===== src/rtl/robertson_sequencer.sv =====
// ----------------------------------------------------------------------------
// robertson_sequencer
//
// Sequential signed (two's-complement) multiplier that uses Robertson's
// add/shift algorithm. Each iteration takes two cycles:
//   ADD   - form the width+1-bit partial sum S from A and M.
//   SHIFT - arithmetic right shift of {S, Q} by one bit.
// On the final iteration the multiplicand is subtracted rather than added.
// This corrects for the negative weight of the multiplier's sign bit.
//
// Ports:
//   clk           rising-edge clock
//   rst_n         synchronous active-low reset
//   start         operation request, sampled only while idle
//   multiplicand  signed operand M, captured on an accepted start
//   multiplier    signed operand Q, captured on an accepted start
//   busy          high while in ADD or SHIFT
//   done          one-cycle completion pulse
//   product       signed 2*width-bit result, held until the next completion
// ----------------------------------------------------------------------------
module robertson_sequencer #(
  parameter int width = 16
) (
  input  logic                 clk,
  input  logic                 rst_n,
  input  logic                 start,
  input  logic [width-1:0]     multiplicand,
  input  logic [width-1:0]     multiplier,
  output logic                 busy,
  output logic                 done,
  output logic [2*width-1:0]   product
);

  localparam int cnt_w = $clog2(width);
  localparam logic [cnt_w-1:0] last_count = cnt_w'(width - 1);

  typedef enum logic [1:0] {
    IDLE,
    ADD,
    SHIFT,
    DONE
  } state_t;

  state_t               state_q, state_d;
  logic [width-1:0]     a_q, a_d;
  logic [width-1:0]     q_q, q_d;
  logic [width-1:0]     m_q, m_d;
  logic [width:0]       s_q, s_d;
  logic [cnt_w-1:0]     count_q, count_d;
  logic [2*width-1:0]   product_q, product_d;

  logic                 last_iter;
  logic [width:0]       a_ext;
  logic [width:0]       m_ext;

  // The sum is one bit wider than the operands, so it cannot overflow.
  // Because of that, the shift takes its sign from S[width] and never from A.
  assign last_iter = (count_q == last_count);
  assign a_ext     = {a_q[width-1], a_q};
  assign m_ext     = {m_q[width-1], m_q};

  assign busy    = (state_q == ADD) || (state_q == SHIFT);
  assign done    = (state_q == DONE);
  assign product = product_q;

  always_comb begin
    state_d   = state_q;
    a_d       = a_q;
    q_d       = q_q;
    m_d       = m_q;
    s_d       = s_q;
    count_d   = count_q;
    product_d = product_q;

    case (state_q)
      IDLE: begin
        if (start) begin
          a_d     = '0;
          q_d     = multiplier;
          m_d     = multiplicand;
          count_d = '0;
          state_d = ADD;
        end
      end

      ADD: begin
        // The last multiplier bit has negative weight, so it subtracts M.
        if (!q_q[0]) begin
          s_d = a_ext;
        end else if (last_iter) begin
          s_d = a_ext - m_ext;
        end else begin
          s_d = a_ext + m_ext;
        end
        state_d = SHIFT;
      end

      SHIFT: begin
        a_d     = s_q[width:1];
        q_d     = {s_q[0], q_q[width-1:1]};
        count_d = count_q + cnt_w'(1);
        if (last_iter) begin
          product_d = {s_q[width:1], s_q[0], q_q[width-1:1]};
          state_d   = DONE;
        end else begin
          state_d = ADD;
        end
      end

      DONE: begin
        state_d = IDLE;
      end

      default: begin
        state_d = IDLE;
      end
    endcase
  end

  always_ff @(posedge clk) begin
    if (!rst_n) begin
      state_q   <= IDLE;
      a_q       <= '0;
      q_q       <= '0;
      m_q       <= '0;
      s_q       <= '0;
      count_q   <= '0;
      product_q <= '0;
    end else begin
      state_q   <= state_d;
      a_q       <= a_d;
      q_q       <= q_d;
      m_q       <= m_d;
      s_q       <= s_d;
      count_q   <= count_d;
      product_q <= product_d;
    end
  end

endmodule


===== config.mk =====
export PLATFORM = ihp-sg13g2
export DESIGN_NAME = robertson_sequencer
export DESIGN_NICKNAME = d
export VERILOG_FILES = /design/src/rtl/robertson_sequencer.sv
export SDC_FILE = /design/constraint.sdc
export NUM_CORES = 1
export LEC_CHECK = 0
export BUFFER_PORTS_ARGS = -buffer_cell sg13g2_buf_4
export CORE_MARGIN = 24
export CORE_UTILIZATION = 25
export DETAILED_ROUTE_END_ITERATION = 7
export PLACE_DENSITY = 0.52
export SYNTH_ARGS = -nofsm -noshare
export SYNTH_HDL_FRONTEND = slang
export SYNTH_SLANG_ARGS = --single-unit
export TNS_END_PERCENT = 50

===== constraint.sdc =====
create_clock -name clk -period 2 [get_ports clk]
set_input_delay 0.2 -clock clk [delete_from_list [all_inputs] [get_ports clk]]
set_output_delay 0.2 -clock clk [all_outputs]
set_load 0.01 [all_outputs]

===== ihp-sg13g2_excerpts/config.mk =====
# Excerpt of ihp-sg13g2/config.mk
# A value set with ?= is a default, which the design's own settings replace.
export DONT_USE_CELLS += \
sg13g2_lgcp_1 \
sg13g2_sighold \
sg13g2_slgcp_1 \
sg13g2_dfrbp_2
export MIN_ROUTING_LAYER    ?= Metal2
export MAX_ROUTING_LAYER    ?= Metal5

===== ihp-sg13g2_excerpts/tech.lef =====
# Excerpt of ihp-sg13g2/lef/sg13g2_tech.lef
LAYER Metal2
  TYPE ROUTING ;
  DIRECTION VERTICAL ;
  PITCH 0.48 ;
  WIDTH 0.20 ;
END Metal2
LAYER Metal3
  TYPE ROUTING ;
  DIRECTION HORIZONTAL ;
  PITCH 0.42 ;
  WIDTH 0.20 ;
END Metal3
LAYER Metal4
  TYPE ROUTING ;
  DIRECTION VERTICAL ;
  PITCH 0.48 ;
  WIDTH 0.20 ;
END Metal4
LAYER Metal5
  TYPE ROUTING ;
  DIRECTION HORIZONTAL ;
  PITCH 0.42 ;
  WIDTH 0.20 ;
END Metal5
# Excerpt of ihp-sg13g2/lef/sg13g2_stdcell.lef
SITE CoreSite
  CLASS CORE ;
  SIZE 0.48 BY 3.78 ;
END CoreSite

===== ihp-sg13g2_excerpts/setRC.tcl =====
# Excerpt of ihp-sg13g2/setRC.tcl
# kohm/um and pF/um, for estimates until the routed wires are extracted.
set_layer_rc -layer Metal2 -resistance 2.53519E-03 -capacitance 1.69121E-04
set_layer_rc -layer Metal3 -resistance 1.54329E-03 -capacitance 1.82832E-04
set_layer_rc -layer Metal4 -resistance 6.31424E-04 -capacitance 1.66454E-04
set_layer_rc -layer Metal5 -resistance 6.84051E-04 -capacitance 8.57431E-05
set_wire_rc -signal -resistance 2.07259E-03 -capacitance 1.73072E-04
set_wire_rc -clock -resistance 2.48603E-03 -capacitance 1.44812E-04

===== ihp-sg13g2_excerpts/cells.lib =====
/* Parts of the Liberty data used for synthesis and timing (excerpt, values as in the source). It
   holds, for a selection of cell families, the type with the most instances after synthesis of run
   1. It also covers part of the worst setup path after layout of run 1. Some of that path's arcs
   have their delay table, with only the index points near the path's slews and loads. Where several
   tables fit an arc's edges, the slowest sets its delay; tables that set no delay on this path are
   left out. Everything else is left out. */
/* ihp-sg13g2/lib/sg13g2_stdcell_typ_1p20V_25C.lib */
library (sg13g2_stdcell_typ_1p20V_25C) {
  delay_model : table_lookup;
  capacitive_load_unit (1,pf);
  leakage_power_unit : "1pW";
  time_unit : "1ns";
  voltage_unit : "1V";
  input_threshold_pct_fall : 50;
  input_threshold_pct_rise : 50;
  nom_temperature : 25;
  nom_voltage : 1.2;
  output_threshold_pct_fall : 50;
  output_threshold_pct_rise : 50;
  slew_lower_threshold_pct_fall : 20;
  slew_lower_threshold_pct_rise : 20;
  slew_upper_threshold_pct_fall : 80;
  slew_upper_threshold_pct_rise : 80;
  operating_conditions (sg13g2_stdcell_typ_1p20V_25C) {
    process : 1;
    temperature : 25;
    voltage : 1.2;
  }
  lu_table_template (TIMING_DELAY_7x7ds1) {
    variable_1 : input_net_transition;
    variable_2 : total_output_net_capacitance;
  }
  cell (sg13g2_a21oi_1) {
    area : 9.072;
    cell_leakage_power : 114.477;
    pin (Y) {
      direction : "output";
      function : "!((A1*A2)+B1)";
    }
    pin (A1) {
      direction : "input";
      capacitance : 0.00301392;
    }
    pin (A2) {
      direction : "input";
      capacitance : 0.00304949;
    }
    pin (B1) {
      direction : "input";
      capacitance : 0.00287829;
    }
  }
  cell (sg13g2_a221oi_1) {
    area : 14.5152;
    pin (Y) {
      direction : "output";
      function : "!((A1*A2)+(B1*B2)+C1)";
      timing () {
        related_pin : "A1";
        timing_sense : negative_unate;
        timing_type : combinational;
        when : "(A2 * B1 * !B2 * !C1)";
        cell_rise (TIMING_DELAY_7x7ds1) {
          index_1 ("0.0186, 0.0966, 0.174");
          index_2 ("0.001, 0.0234");
          values ( \
            "0.10679, 0.30735", \
            "0.135137, 0.3378", \
            "0.154811, 0.360753" \
          );
        }
      }
    }
    pin (A1) {
      direction : "input";
      capacitance : 0.00296655;
    }
    pin (A2) {
      direction : "input";
      capacitance : 0.00300247;
    }
    pin (B1) {
      direction : "input";
      capacitance : 0.00292453;
    }
    pin (B2) {
      direction : "input";
      capacitance : 0.00302059;
    }
    pin (C1) {
      direction : "input";
      capacitance : 0.0028559;
    }
  }
  cell (sg13g2_and3_2) {
    area : 12.7008;
    pin (X) {
      direction : "output";
      function : "(A*B*C)";
      timing () {
        related_pin : "B";
        timing_sense : positive_unate;
        timing_type : combinational;
        cell_rise (TIMING_DELAY_7x7ds1) {
          index_1 ("0.0186, 0.0966");
          index_2 ("0.001, 0.0468, 0.078");
          values ( \
            "0.121094, 0.210044, 0.255274", \
            "0.153584, 0.242931, 0.288392" \
          );
        }
      }
    }
    pin (A) {
      direction : "input";
      capacitance : 0.00255446;
    }
    pin (B) {
      direction : "input";
      capacitance : 0.00252396;
    }
    pin (C) {
      direction : "input";
      capacitance : 0.00252784;
    }
  }
  cell (sg13g2_buf_1) {
    area : 7.2576;
    pin (X) {
      direction : "output";
      function : "A";
      timing () {
        related_pin : "A";
        timing_sense : positive_unate;
        timing_type : combinational;
        cell_fall (TIMING_DELAY_7x7ds1) {
          index_1 ("0.0186, 0.0966");
          index_2 ("0.001, 0.0234");
          values ( \
            "0.0526983, 0.107891", \
            "0.0854813, 0.142136" \
          );
        }
      }
    }
    pin (A) {
      direction : "input";
      capacitance : 0.00226339;
    }
  }
  cell (sg13g2_dfrbpq_1) {
    area : 48.9888;
    cell_leakage_power : 510.516;
    pin (Q) {
      direction : "output";
      function : "IQ";
      timing () {
        related_pin : "CLK";
        timing_sense : non_unate;
        timing_type : rising_edge;
        cell_fall (TIMING_DELAY_7x7ds1) {
          index_1 ("0.0186, 0.0966");
          index_2 ("0.001, 0.0234, 0.039");
          values ( \
            "0.154285, 0.209118, 0.243731", \
            "0.191894, 0.246853, 0.281603" \
          );
        }
      }
    }
    pin (CLK) {
      direction : "input";
      capacitance : 0.00276968;
    }
    pin (D) {
      direction : "input";
      capacitance : 0.00141962;
    }
    pin (RESET_B) {
      direction : "input";
      capacitance : 0.00508666;
    }
    ff (IQ,IQN) {
      clear : "RESET_B'";
      clocked_on : "CLK";
      next_state : "D";
    }
  }
  cell (sg13g2_nand2_1) {
    area : 7.2576;
    cell_leakage_power : 81.2456;
    pin (Y) {
      direction : "output";
      function : "!(A*B)";
    }
    pin (A) {
      direction : "input";
      capacitance : 0.00288593;
    }
    pin (B) {
      direction : "input";
      capacitance : 0.00297812;
    }
  }
  cell (sg13g2_nand3_1) {
    area : 9.072;
    pin (Y) {
      direction : "output";
      function : "!(A*B*C)";
      timing () {
        related_pin : "A";
        timing_sense : negative_unate;
        timing_type : combinational;
        cell_rise (TIMING_DELAY_7x7ds1) {
          index_1 ("0.0186, 0.0966, 0.174");
          index_2 ("0.001, 0.0234");
          values ( \
            "0.0256186, 0.0893872", \
            "0.0492942, 0.132368", \
            "0.0610425, 0.166523" \
          );
        }
      }
    }
    pin (A) {
      direction : "input";
      capacitance : 0.00287977;
    }
    pin (B) {
      direction : "input";
      capacitance : 0.00300949;
    }
    pin (C) {
      direction : "input";
      capacitance : 0.00297917;
    }
  }
  cell (sg13g2_nor2_1) {
    area : 7.2576;
    cell_leakage_power : 82.9235;
    pin (Y) {
      direction : "output";
      function : "!(A+B)";
    }
    pin (A) {
      direction : "input";
      capacitance : 0.00304068;
    }
    pin (B) {
      direction : "input";
      capacitance : 0.00291906;
    }
  }
  cell (sg13g2_nor4_2) {
    area : 21.7728;
    pin (Y) {
      direction : "output";
      function : "!(A+B+C+D)";
      timing () {
        related_pin : "C";
        timing_sense : negative_unate;
        timing_type : combinational;
        cell_rise (TIMING_DELAY_7x7ds1) {
          index_1 ("0.0186, 0.0966");
          index_2 ("0.001, 0.0468");
          values ( \
            "0.0914896, 0.366506", \
            "0.115165, 0.392629" \
          );
        }
      }
    }
    pin (A) {
      direction : "input";
      capacitance : 0.00575888;
    }
    pin (B) {
      direction : "input";
      capacitance : 0.00571716;
    }
    pin (C) {
      direction : "input";
      capacitance : 0.00567206;
    }
    pin (D) {
      direction : "input";
      capacitance : 0.00553397;
    }
  }
  cell (sg13g2_o21ai_1) {
    area : 9.072;
    pin (Y) {
      direction : "output";
      function : "!((A1+A2)*B1)";
      timing () {
        related_pin : "A2";
        timing_sense : negative_unate;
        timing_type : combinational;
        cell_fall (TIMING_DELAY_7x7ds1) {
          index_1 ("0.0186, 0.0966, 0.174");
          index_2 ("0.001, 0.0234, 0.039");
          values ( \
            "0.0393224, 0.133673, 0.19786", \
            "0.0625656, 0.168741, 0.233757", \
            "0.0752713, 0.197652, 0.26575" \
          );
        }
      }
    }
    pin (A1) {
      direction : "input";
      capacitance : 0.00337155;
    }
    pin (A2) {
      direction : "input";
      capacitance : 0.0033406;
    }
    pin (B1) {
      direction : "input";
      capacitance : 0.00320963;
    }
  }
}

# == The excerpt's cells in the synthesized netlist of run 1 ==
# synth_cells_by_type
cell_type,n,area_um2
dfrbpq_1,103,5045.8
a21oi_1,85,771.1
nand2_1,82,595.1
nor2_1,81,587.9
o21ai_1,76,689.5
buf_1,57,413.7
nand3_1,17,154.2
a221oi_1,15,217.7
nor4_2,8,174.2
and3_2,2,25.4
types not in the excerpt (26),245,2615.5
all cells,771,11290.1

# == Cell delays on the worst setup path of the routed design of run 1 ==
# Loads are pin plus wire capacitance. Wire resistance can move a delay away from a plain table lookup.
# layout_launch
kind,register to register
launch_clock_arrival_ns,0.2974
# layout_arcs
cell_type,arc,edge_in_out,input_wire_delay_ns,input_slew_ns,load_cap_pF,arc_delay_ns
dfrbpq_1,CLK to Q,rise to fall,0.0000,0.0309,0.0097,0.1814
nor4_2,A to Y,fall to rise,0.0001,0.0384,0.0057,0.1461
buf_4,A to X,rise to rise,0.0001,0.1100,0.0307,0.1421
buf_1,A to X,rise to rise,0.0006,0.0487,0.0098,0.0883
buf_8,A to X,rise to rise,0.0001,0.0489,0.0268,0.0806
nand2_1,A to Y,rise to fall,0.0003,0.0275,0.0107,0.0744
nand4_1,C to Y,fall to rise,0.0001,0.0794,0.0064,0.0758
a22oi_1,B1 to Y,rise to fall,0.0001,0.0572,0.0096,0.0900
nor4_2,C to Y,fall to rise,0.0002,0.0921,0.0096,0.1657
nand3_1,A to Y,rise to fall,0.0001,0.1425,0.0046,0.1044
a221oi_1,A1 to Y,fall to rise,0.0000,0.0804,0.0100,0.2108
or3_2,C to X,rise to rise,0.0002,0.1881,0.0136,0.1588
and3_2,B to X,rise to rise,0.0002,0.0458,0.0116,0.1531
o21ai_1,A2 to Y,rise to fall,0.0001,0.0506,0.0095,0.0866
buf_1,A to X,fall to fall,0.0001,0.0865,0.0043,0.0895
nand3_1,A to Y,fall to rise,0.0000,0.0253,0.0030,0.0335
and4_1,C to X,rise to rise,0.0000,0.0367,0.0019,0.1455
# layout_capture
t_arrival_ns,2.3263
t_required_ns,2.1832
slack_ns,-0.1430

==> results of run 1 <==
==> per-layer routing <==
metal   vias up  share of wire  GRT usage
Metal1     3210              -          -
Metal2     2577           0.55      0.127
Metal3      101           0.42     0.0788
Metal4        0          0.023   0.000947
Metal5        -              0          0
==> cell families after synthesis <==
kind of cell	count (synthesis)
multiplexers	1
XOR/XNOR	41
flip-flops	103
AND/OR/NAND/NOR	331
buffers and inverters	85
AO/OA/AOI/OAI	209
other	1
==> cells in the mapped netlist, types with 2 or more instances <==
cell      number
dfrbpq_1     103
and3_2         2
nor4_1         3
nand2b_1      71
buf_2          3
buf_1         57
nor4_2         8
xnor2_1       31
or2_1          5
nor3_1        17
a22oi_1       23
and2_1        12
or4_1          4
and3_1         5
a21oi_1       85
o21ai_1       76
a221oi_1      15
nand3b_1       4
nand2_1       82
and4_1         3
buf_4          4
nand4_1        8
nand3_1       17
a21o_1         9
nor2b_1        3
xor2_1        10
or3_1          3
inv_1         20
nor2_1        81
==> through the flow <==
step | setup TNS (ns) | hold slack (ns) | area, um2 | setup WS (ns) | utilization
after floorplan | -0.0294 | 0.273 | 12000 | -0.0294 | -
after global placement | -0.561 | 0.300 | 13700 | -0.151 | 0.310
after detailed placement | -0.734 | 0.302 | 13700 | -0.169 | 0.310
after CTS | -0.375 | 0.0467 | 14700 | -0.0786 | 0.334
after global routing | -2.08 | 0.0497 | 14800 | -0.280 | 0.336
final | -0.645 | 0.0661 | 14800 | -0.143 | 0.336
==> flip-flops by register name, summed over array words and instances (netlist names) <==
register	count
state_q	2
product	32
count_q	4
a_q	16
s_q	17
m_q	16
q_q	16
==> cell type report <==
class,count,area [um2]
tie cells,103,748
flip-flops and latches,103,5050
inverters,20,109
fillers,2940,29300
clock inverters,9,49.0
multi-input cells,582,5710
clock buffers,17,749
repair buffers,238,2420
==> power breakdown <==
| group | total (mW) | switching [mW] | internal [mW] |
|---|---|---|---|
| registers | 2.93 | 0.0517 | 2.88 |
| clock network | 1.87 | 0.656 | 1.21 |
| logic | 0.690 | 0.378 | 0.312 |
| total | 5.49 | 1.09 | 4.41 |
==> repair_timing <==
action | in CTS | in global routing
endpoints found under the setup margin | 10 | 13
gates resized for setup | 30 | 17
setup buffers | 14 | 11
cloned | 0 | 0
hold endpoints to repair | 0 | 0
pin swaps | 28 | 18
==> worst max path at each step <==
stage                from      end  slack, ns  cells past startpoint
2_1_floorplan      m_q[2]  s_q[15]      -0.03                     14
3_3_place_gp       m_q[1]  s_q[15]      -0.15                     13
3_5_place_dp   count_q[1]  s_q[15]      -0.17                     13
4_1_cts        count_q[2]  s_q[15]      -0.08                     15
5_1_grt        count_q[1]  s_q[15]      -0.28                     15
6_report           m_q[0]  s_q[15]      -0.14                     16
==> tightest hold or removal path, stage by stage <==
cell and delay [ns]:
buf_4 0.06, nand2_1 0.03, a21oi_1 0.05
==> results by group, run 1 <==
Synthesis
  – Synthesized cell area: 0.0113 mm2
  – Top cell type's share of synthesized area: 0.447
  – Largest family of logic cells by synthesized area: simple AND/OR/NAND/NOR gates
  – Main synth FF type: dfrbpq_1
  – Sequential element share of the synthesized area: 0.447
  – Yosys cell types: 36
  – Top cells by area, synth: dfrbpq_1 (45%), a21oi_1 (6.8%), o21ai_1 (6.1%)
  – Avg Synthesized Cell Area: 14.6 um2
  – Flop and latch count out of synthesis: 103
  – Yosys warnings: 1
  – Synth Instances: between 700 and 800
  – Multiplexer area fraction after synthesis: 0.00161
  – Top cell type by total area after synthesis: dfrbpq_1
  – Simple-Gate Fraction of Synth Area: 0.260
  – XOR/XNOR Fraction of Synth Area: 0.0527
  – Compound-cell area share of the yosys netlist: 0.182

Critical path
  – Slowest-stage cell, CP: a221oi_1
  – Crit. End Element: flip-flop
  – Startpoint Class: flip-flop
  – Worst r2r src: m_q[0]
  – R2R setup slack: -0.14 ns
  – Worst Path Arrival: roughly 2.3 ns
  – R2R depth: 16
  – CP delay by family, top: simple AND/OR/NAND/NOR gates
  – WS Path Type: reg -> reg
  – Max incr delay on CP: between 0.2 and 0.25 ns
  – Buf/Inv on CP: 4
  – Worst path required time: around 2.2 ns
  – CP Max Fanout: 6
  – R2r endpoint: s_q[15]
  – Worst-path cell chain: nor4_2 > buf_4 > buf_1 > buf_8 > nand2_1 > nand4_1 > a22oi_1 > nor4_2 > nand3_1 > a221oi_1 > or3_2 > and3_2 > o21ai_1 > buf_1 > nand3_1 > and4_1

Drt
  – Mean routed wirelength per cell: 24.1 um
  – WL Metal3: between 10 and 15 mm
  – Wl on Metal2: around 14 mm
  – Detailed Route WL: 25.9 mm
  – Remaining antenna violation count: 0
  – DRT iter0 DRCs: 300
  – Via count: ~6k
  – Drt pass-1 iters: 4
  – Metal4 wire length: 587 um
  – Via-to-Cell Ratio: 5.49
  – # DRC: 0

Min path
  – Worst hold stages: 3
  – Worst hold path type: in -> reg
  – Hold path endpoint: m_q[14]
  – Hold path startpoint: multiplicand[14]

Die
  – IO Count: slightly below 70
  – Num rows: 55
  – Die Y: 261 um
  – Initial Util: 0.256
  – # Taps: 0
  – Die area: a little under 0.07 mm2
  – Core Area: around 0.044 mm2
  – Die W: 261 um

GRT
  – Number of global-route vias before repair: about 6.1k
  – GRT Util Overall: 0.0505
  – Largest net degree at the start of global routing: 17
  – Initial antenna violation count: 0
  – First-pass GRT wire length: about 40 mm
  – Overflow after GRT: 0

Placed design
  – PortBufs: ~70
  – Placed Cells: between 1k and 1.5k
  – GPL Wtd Cong: 0.507
  – Detailed Place HPWL: between 20 and 25 mm

Final layout
  – Share of cells above drive strength 1: 0.141
  – Antenna diodes: 0
  – Layout area overhead: 31.4%
  – Most common cell after layout, fill and taps aside: buf_1
  – Most frequent cells in the layout: buf_1 (142), tiehi (103), dfrbpq_1 (98)
  – Net count, final: 1100
  – Filler-free cell count of the finished design: between 1k and 1.5k

STA
  – RSZ-0062 raised after global routing: true
  – Max-fanout violation count: 1
  – Rel. slew slack: 0.857
  – Minimum clock period: between 2 and 2.5 ns
  – Peak Freq: 467 MHz
  – Final Hold Viols: 0
  – Max Slew Vio Count: 0
  – Post-route clock period utilization: 1.07
  – Fin worst setup slack: -0.143 ns
  – Clock Skews: about 0.0068 ns
  – Final setup viols: 9
  – Worst Tran Pin Value: ~0.36 ns

Clocking
  – Clock buffer depth: 2
  – Later-pin clock latency in the skew report: ~0.3 ns
  – CTS Hold Bufs: 0
  – Clock transition at path regs: ~0.030 ns
  – TritonCTS clock tree: built
  – Root buffer cell: buf_8
  – Num CTS Buffers: 17
  – Clock sink count: between 100 and 150
  – H-tree levels: 4

Run status
  – Failing checks: max-fanout violations, negative setup slack
  – Outcome: finished, violations left

Job
  – Maxcap violations: 0

Power and ir drop
  – Max VDD drop: 7040 uV
  – Leak Pwr: between 1500 and 2000 nW
  – Overall power: approximately 5.5 mW
  – Pwr dens: ~370 mW/mm2
No activity file was read; power rests on OpenSTA's default activity.
==> inputs of run 2 (changes only) <==
--- a/config.mk
+++ b/config.mk
@@ -6,6 +6,7 @@
 export NUM_CORES = 1
 export LEC_CHECK = 0
 export BUFFER_PORTS_ARGS = -buffer_cell sg13g2_buf_4
+export CORE_ASPECT_RATIO = 0.5
 export CORE_MARGIN = 24
 export CORE_UTILIZATION = 25
 export DETAILED_ROUTE_END_ITERATION = 7
==> results by group, run 2 (synthesis results as in run 1) <==
Die
  – # Taps: 0 (unchanged)
  – Core Area: 0.0443 mm2 (+0.43%)
  – Num rows: 39 (-29%)
  – Die Y: 198 um (-24%)
  – IO Count: 69 (unchanged)
  – Die area: 0.0691 mm2 (+1.8%)
  – Die W: 349 um (+34%)
  – Initial Util: 0.255 (-0.00109)

Clocking
  – Num CTS Buffers: 17 (unchanged)
  – Later-pin clock latency in the skew report: 0.22 ns (-0.08 ns)
  – Clock sink count: 103 (unchanged)
  – TritonCTS clock tree: built
  – Root buffer cell: buf_16
  – CTS Hold Bufs: 0 (unchanged)
  – Clock transition at path regs: 0.03 ns (about the same)
  – H-tree levels: 4 (unchanged)
  – Clock buffer depth: 2 (unchanged)

STA
  – Final Hold Viols: 0 (unchanged)
  – Worst Tran Pin Value: 0.280 ns (-0.0770 ns)
  – Peak Freq: 460 MHz (-1.4%)
  – Max Slew Vio Count: 0 (unchanged)
  – Post-route clock period utilization: 1.09 (+0.0156)
  – Clock Skews: 0.00622 ns (-0.000579 ns)
  – Minimum clock period: 2.17 ns (+0.0313 ns)
  – RSZ-0062 raised after global routing: true
  – Fin worst setup slack: -0.174 ns (-0.0313 ns)
  – Final setup viols: 9 (unchanged)
  – Sum Neg Setup Slack: -1.01 ns (-0.361 ns)
  – Rel. slew slack: 0.888 (+0.0307)
  – Max-fanout violation count: 1 (unchanged)

Placed design
  – GPL Wtd Cong: 0.473 (-6.8%)
  – Area after DPL: 0.0137 mm2 (+0.37%)
  – PortBufs: 68 (unchanged)
  – Detailed Place HPWL: 19.3 mm (-5.7%)

Final layout
  – Antenna diodes: 0 (unchanged)
  – Most common cell after layout, fill and taps aside: buf_1
  – Share of cells above drive strength 1: 0.152 (+0.0112)
  – Reg area: 0.00506 mm2 (about the same)
  – Largest register FFs: 32 (unchanged)
  – Net count, final: 1120 (+1.8%)
  – Layout area overhead: 32.9%
  – Final Cell Area: 0.0150 mm2 (+1.1%)
  – Most frequent cells in the layout: buf_1 (154), tiehi (103), dfrbpq_1 (96)
  – Area taken by multi-input logic gates: 0.00574 mm2 (+0.51%)
  – FILL cells: 2938 (-0.068%)

GRT
  – Metal4 usage in global routing: 0 (-0.000947)
  – GRT Util Overall: 0.0469 (-0.00359)
  – First-pass GRT wire length: 39.0 mm (-2.9%)
  – Overflow after GRT: 0 (unchanged)
  – Largest net degree at the start of global routing: 17 (unchanged)
  – Number of global-route vias before repair: 6175 (+1.7%)
  – Initial antenna violation count: 0 (unchanged)
  – GRT busiest layer: Metal2
  – Global Route Metal2 Usage: 0.123 (-0.00384)
  – Routing usage on Metal3: 0.0701 (-0.00874)

Power and ir drop
  – Max VDD drop: 6400 uV (-9.1%)
  – Leak Pwr: 1900 nW (+0.32%)
  – Overall power: 5.55 mW (+0.96%)
  – Pwr dens: 370 mW/mm2 (-0.18%)

Drt
  – Detailed Route WL: 24.7 mm (-4.5%)
  – DRT iter0 DRCs: 206 (-31%)
  – Via-to-Cell Ratio: 5.46 (-0.66%)
  – # DRC: 0 (unchanged)
  – Via count: 5958 (+1.2%)
  – Drt pass-1 iters: 4 (unchanged)
  – Mean routed wirelength per cell: 22.6 um (-6.3%)
  – Remaining antenna violation count: 0 (unchanged)

Critical path
  – WS Path Type: reg -> reg
  – Slowest-stage cell, CP: a221oi_1
  – Worst Path Arrival: 2.28 ns (-0.05 ns)
  – CP Max Fanout: 4 (-2)
  – Crit. End Element: flip-flop
  – Startpoint Class: flip-flop
  – Max incr delay on CP: 0.23 ns (+0.02 ns)
  – Worst path required time: 2.11 ns (-0.07 ns)
  – Worst-path cell chain: buf_2 > buf_1 > and2_2 > a221oi_1 > nor4_2 > and3_1 > nand3b_1 > buf_4 > nand3_1 > a221oi_1 > or3_2 > and3_2 > or3_1 > buf_1 > nand3_1 > and4_1

Min path
  – Worst hold path type: in -> reg

Run status
  – Outcome: finished, violations left
  – Failing checks: max-fanout violations, negative setup slack

Job
  – Maxcap violations: 0 (unchanged)
run 2: cell count changes in the layout (fill, tap and decap cells not counted), moves of 2 or more:
cell      before  now
buf_1        142  154
buf_8         10    5
nor3_1        12    8
dfrbpq_2       5    7
buf_2         16   26
nor3_2         6   10
buf_4         71   73
dfrbpq_1      98   96
run 2: worst paths after layout:
| path | from | end | slack, ns | cells past startpoint |
|---|---|---|---|---|
| worst max-delay path | count_q[2] | s_q[15] | -0.17 | 16 |
| worst min-delay path | multiplicand[7] | m_q[7] | 0.15 | 3 |
| worst max register to register | count_q[2] | s_q[15] | -0.17 | 16 |
| worst min register to register | q_q[7] | product[6] | 0.30 | 2 |
run 2: report_power, final:
group	total [mW]	internal [mW]	switching, mW
registers	2.93	2.89	0.0422
clock network	1.88	1.24	0.641
logic	0.734	0.337	0.396
run 2: what timing repair did:
action / CTS / global route
setup buffers: 17 / 19
endpoints found under the setup margin: 10 / 13
resized for setup: 17 / 39
pin swaps: 23 / 39
run 2: stage by stage:
| step | util | hold slack [ns] | cells | worst slack (ns) |
|---|---|---|---|---|
| 3_5_place_dp | 0.310 | 0.298 | 1035 | -0.195 |
| 6_report | 0.339 | 0.149 | 1092 | -0.174 |
| 2_1_floorplan | - | 0.273 | 873 | -0.0294 |
| 5_1_grt | 0.339 | 0.127 | 1092 | -0.321 |
| 3_3_place_gp | 0.310 | 0.299 | 1035 | -0.0932 |
| 4_1_cts | 0.333 | 0.125 | 1078 | -0.122 |
run 2: area by class of cell:
| type | instances | share of cell area |
|---|---|---|
| Clock buffer | 17 | 0.0514 |
| Clock inverter | 9 | 0.00327 |
| Inverter | 20 | 0.00738 |
| Multi-Input combinational cell | 582 | 0.382 |
| Sequential cell | 103 | 0.337 |
| Tie cell | 103 | 0.0498 |
| Timing Repair Buffer | 258 | 0.169 |
run 2: metal layers:
metal | wire length [um] | up-vias | part of all wire
Metal1 | - | 3268 | -
Metal3 | 9790 | 100 | 0.40
Metal4 | 574 | 2 | 0.023
Metal2 | 14300 | 2588 | 0.58
Metal5 | 7 | - | 0.00028
run 2: worst max-delay path, delay by kind of cell, from the launching register on:
kind | cells | cell delay, ns
AND/OR/NAND/NOR | 10 | 1.21
AO/OA/AOI/OAI | 2 | 0.36
buffers and inverters | 4 | 0.31
flip-flops | 1 | 0.19
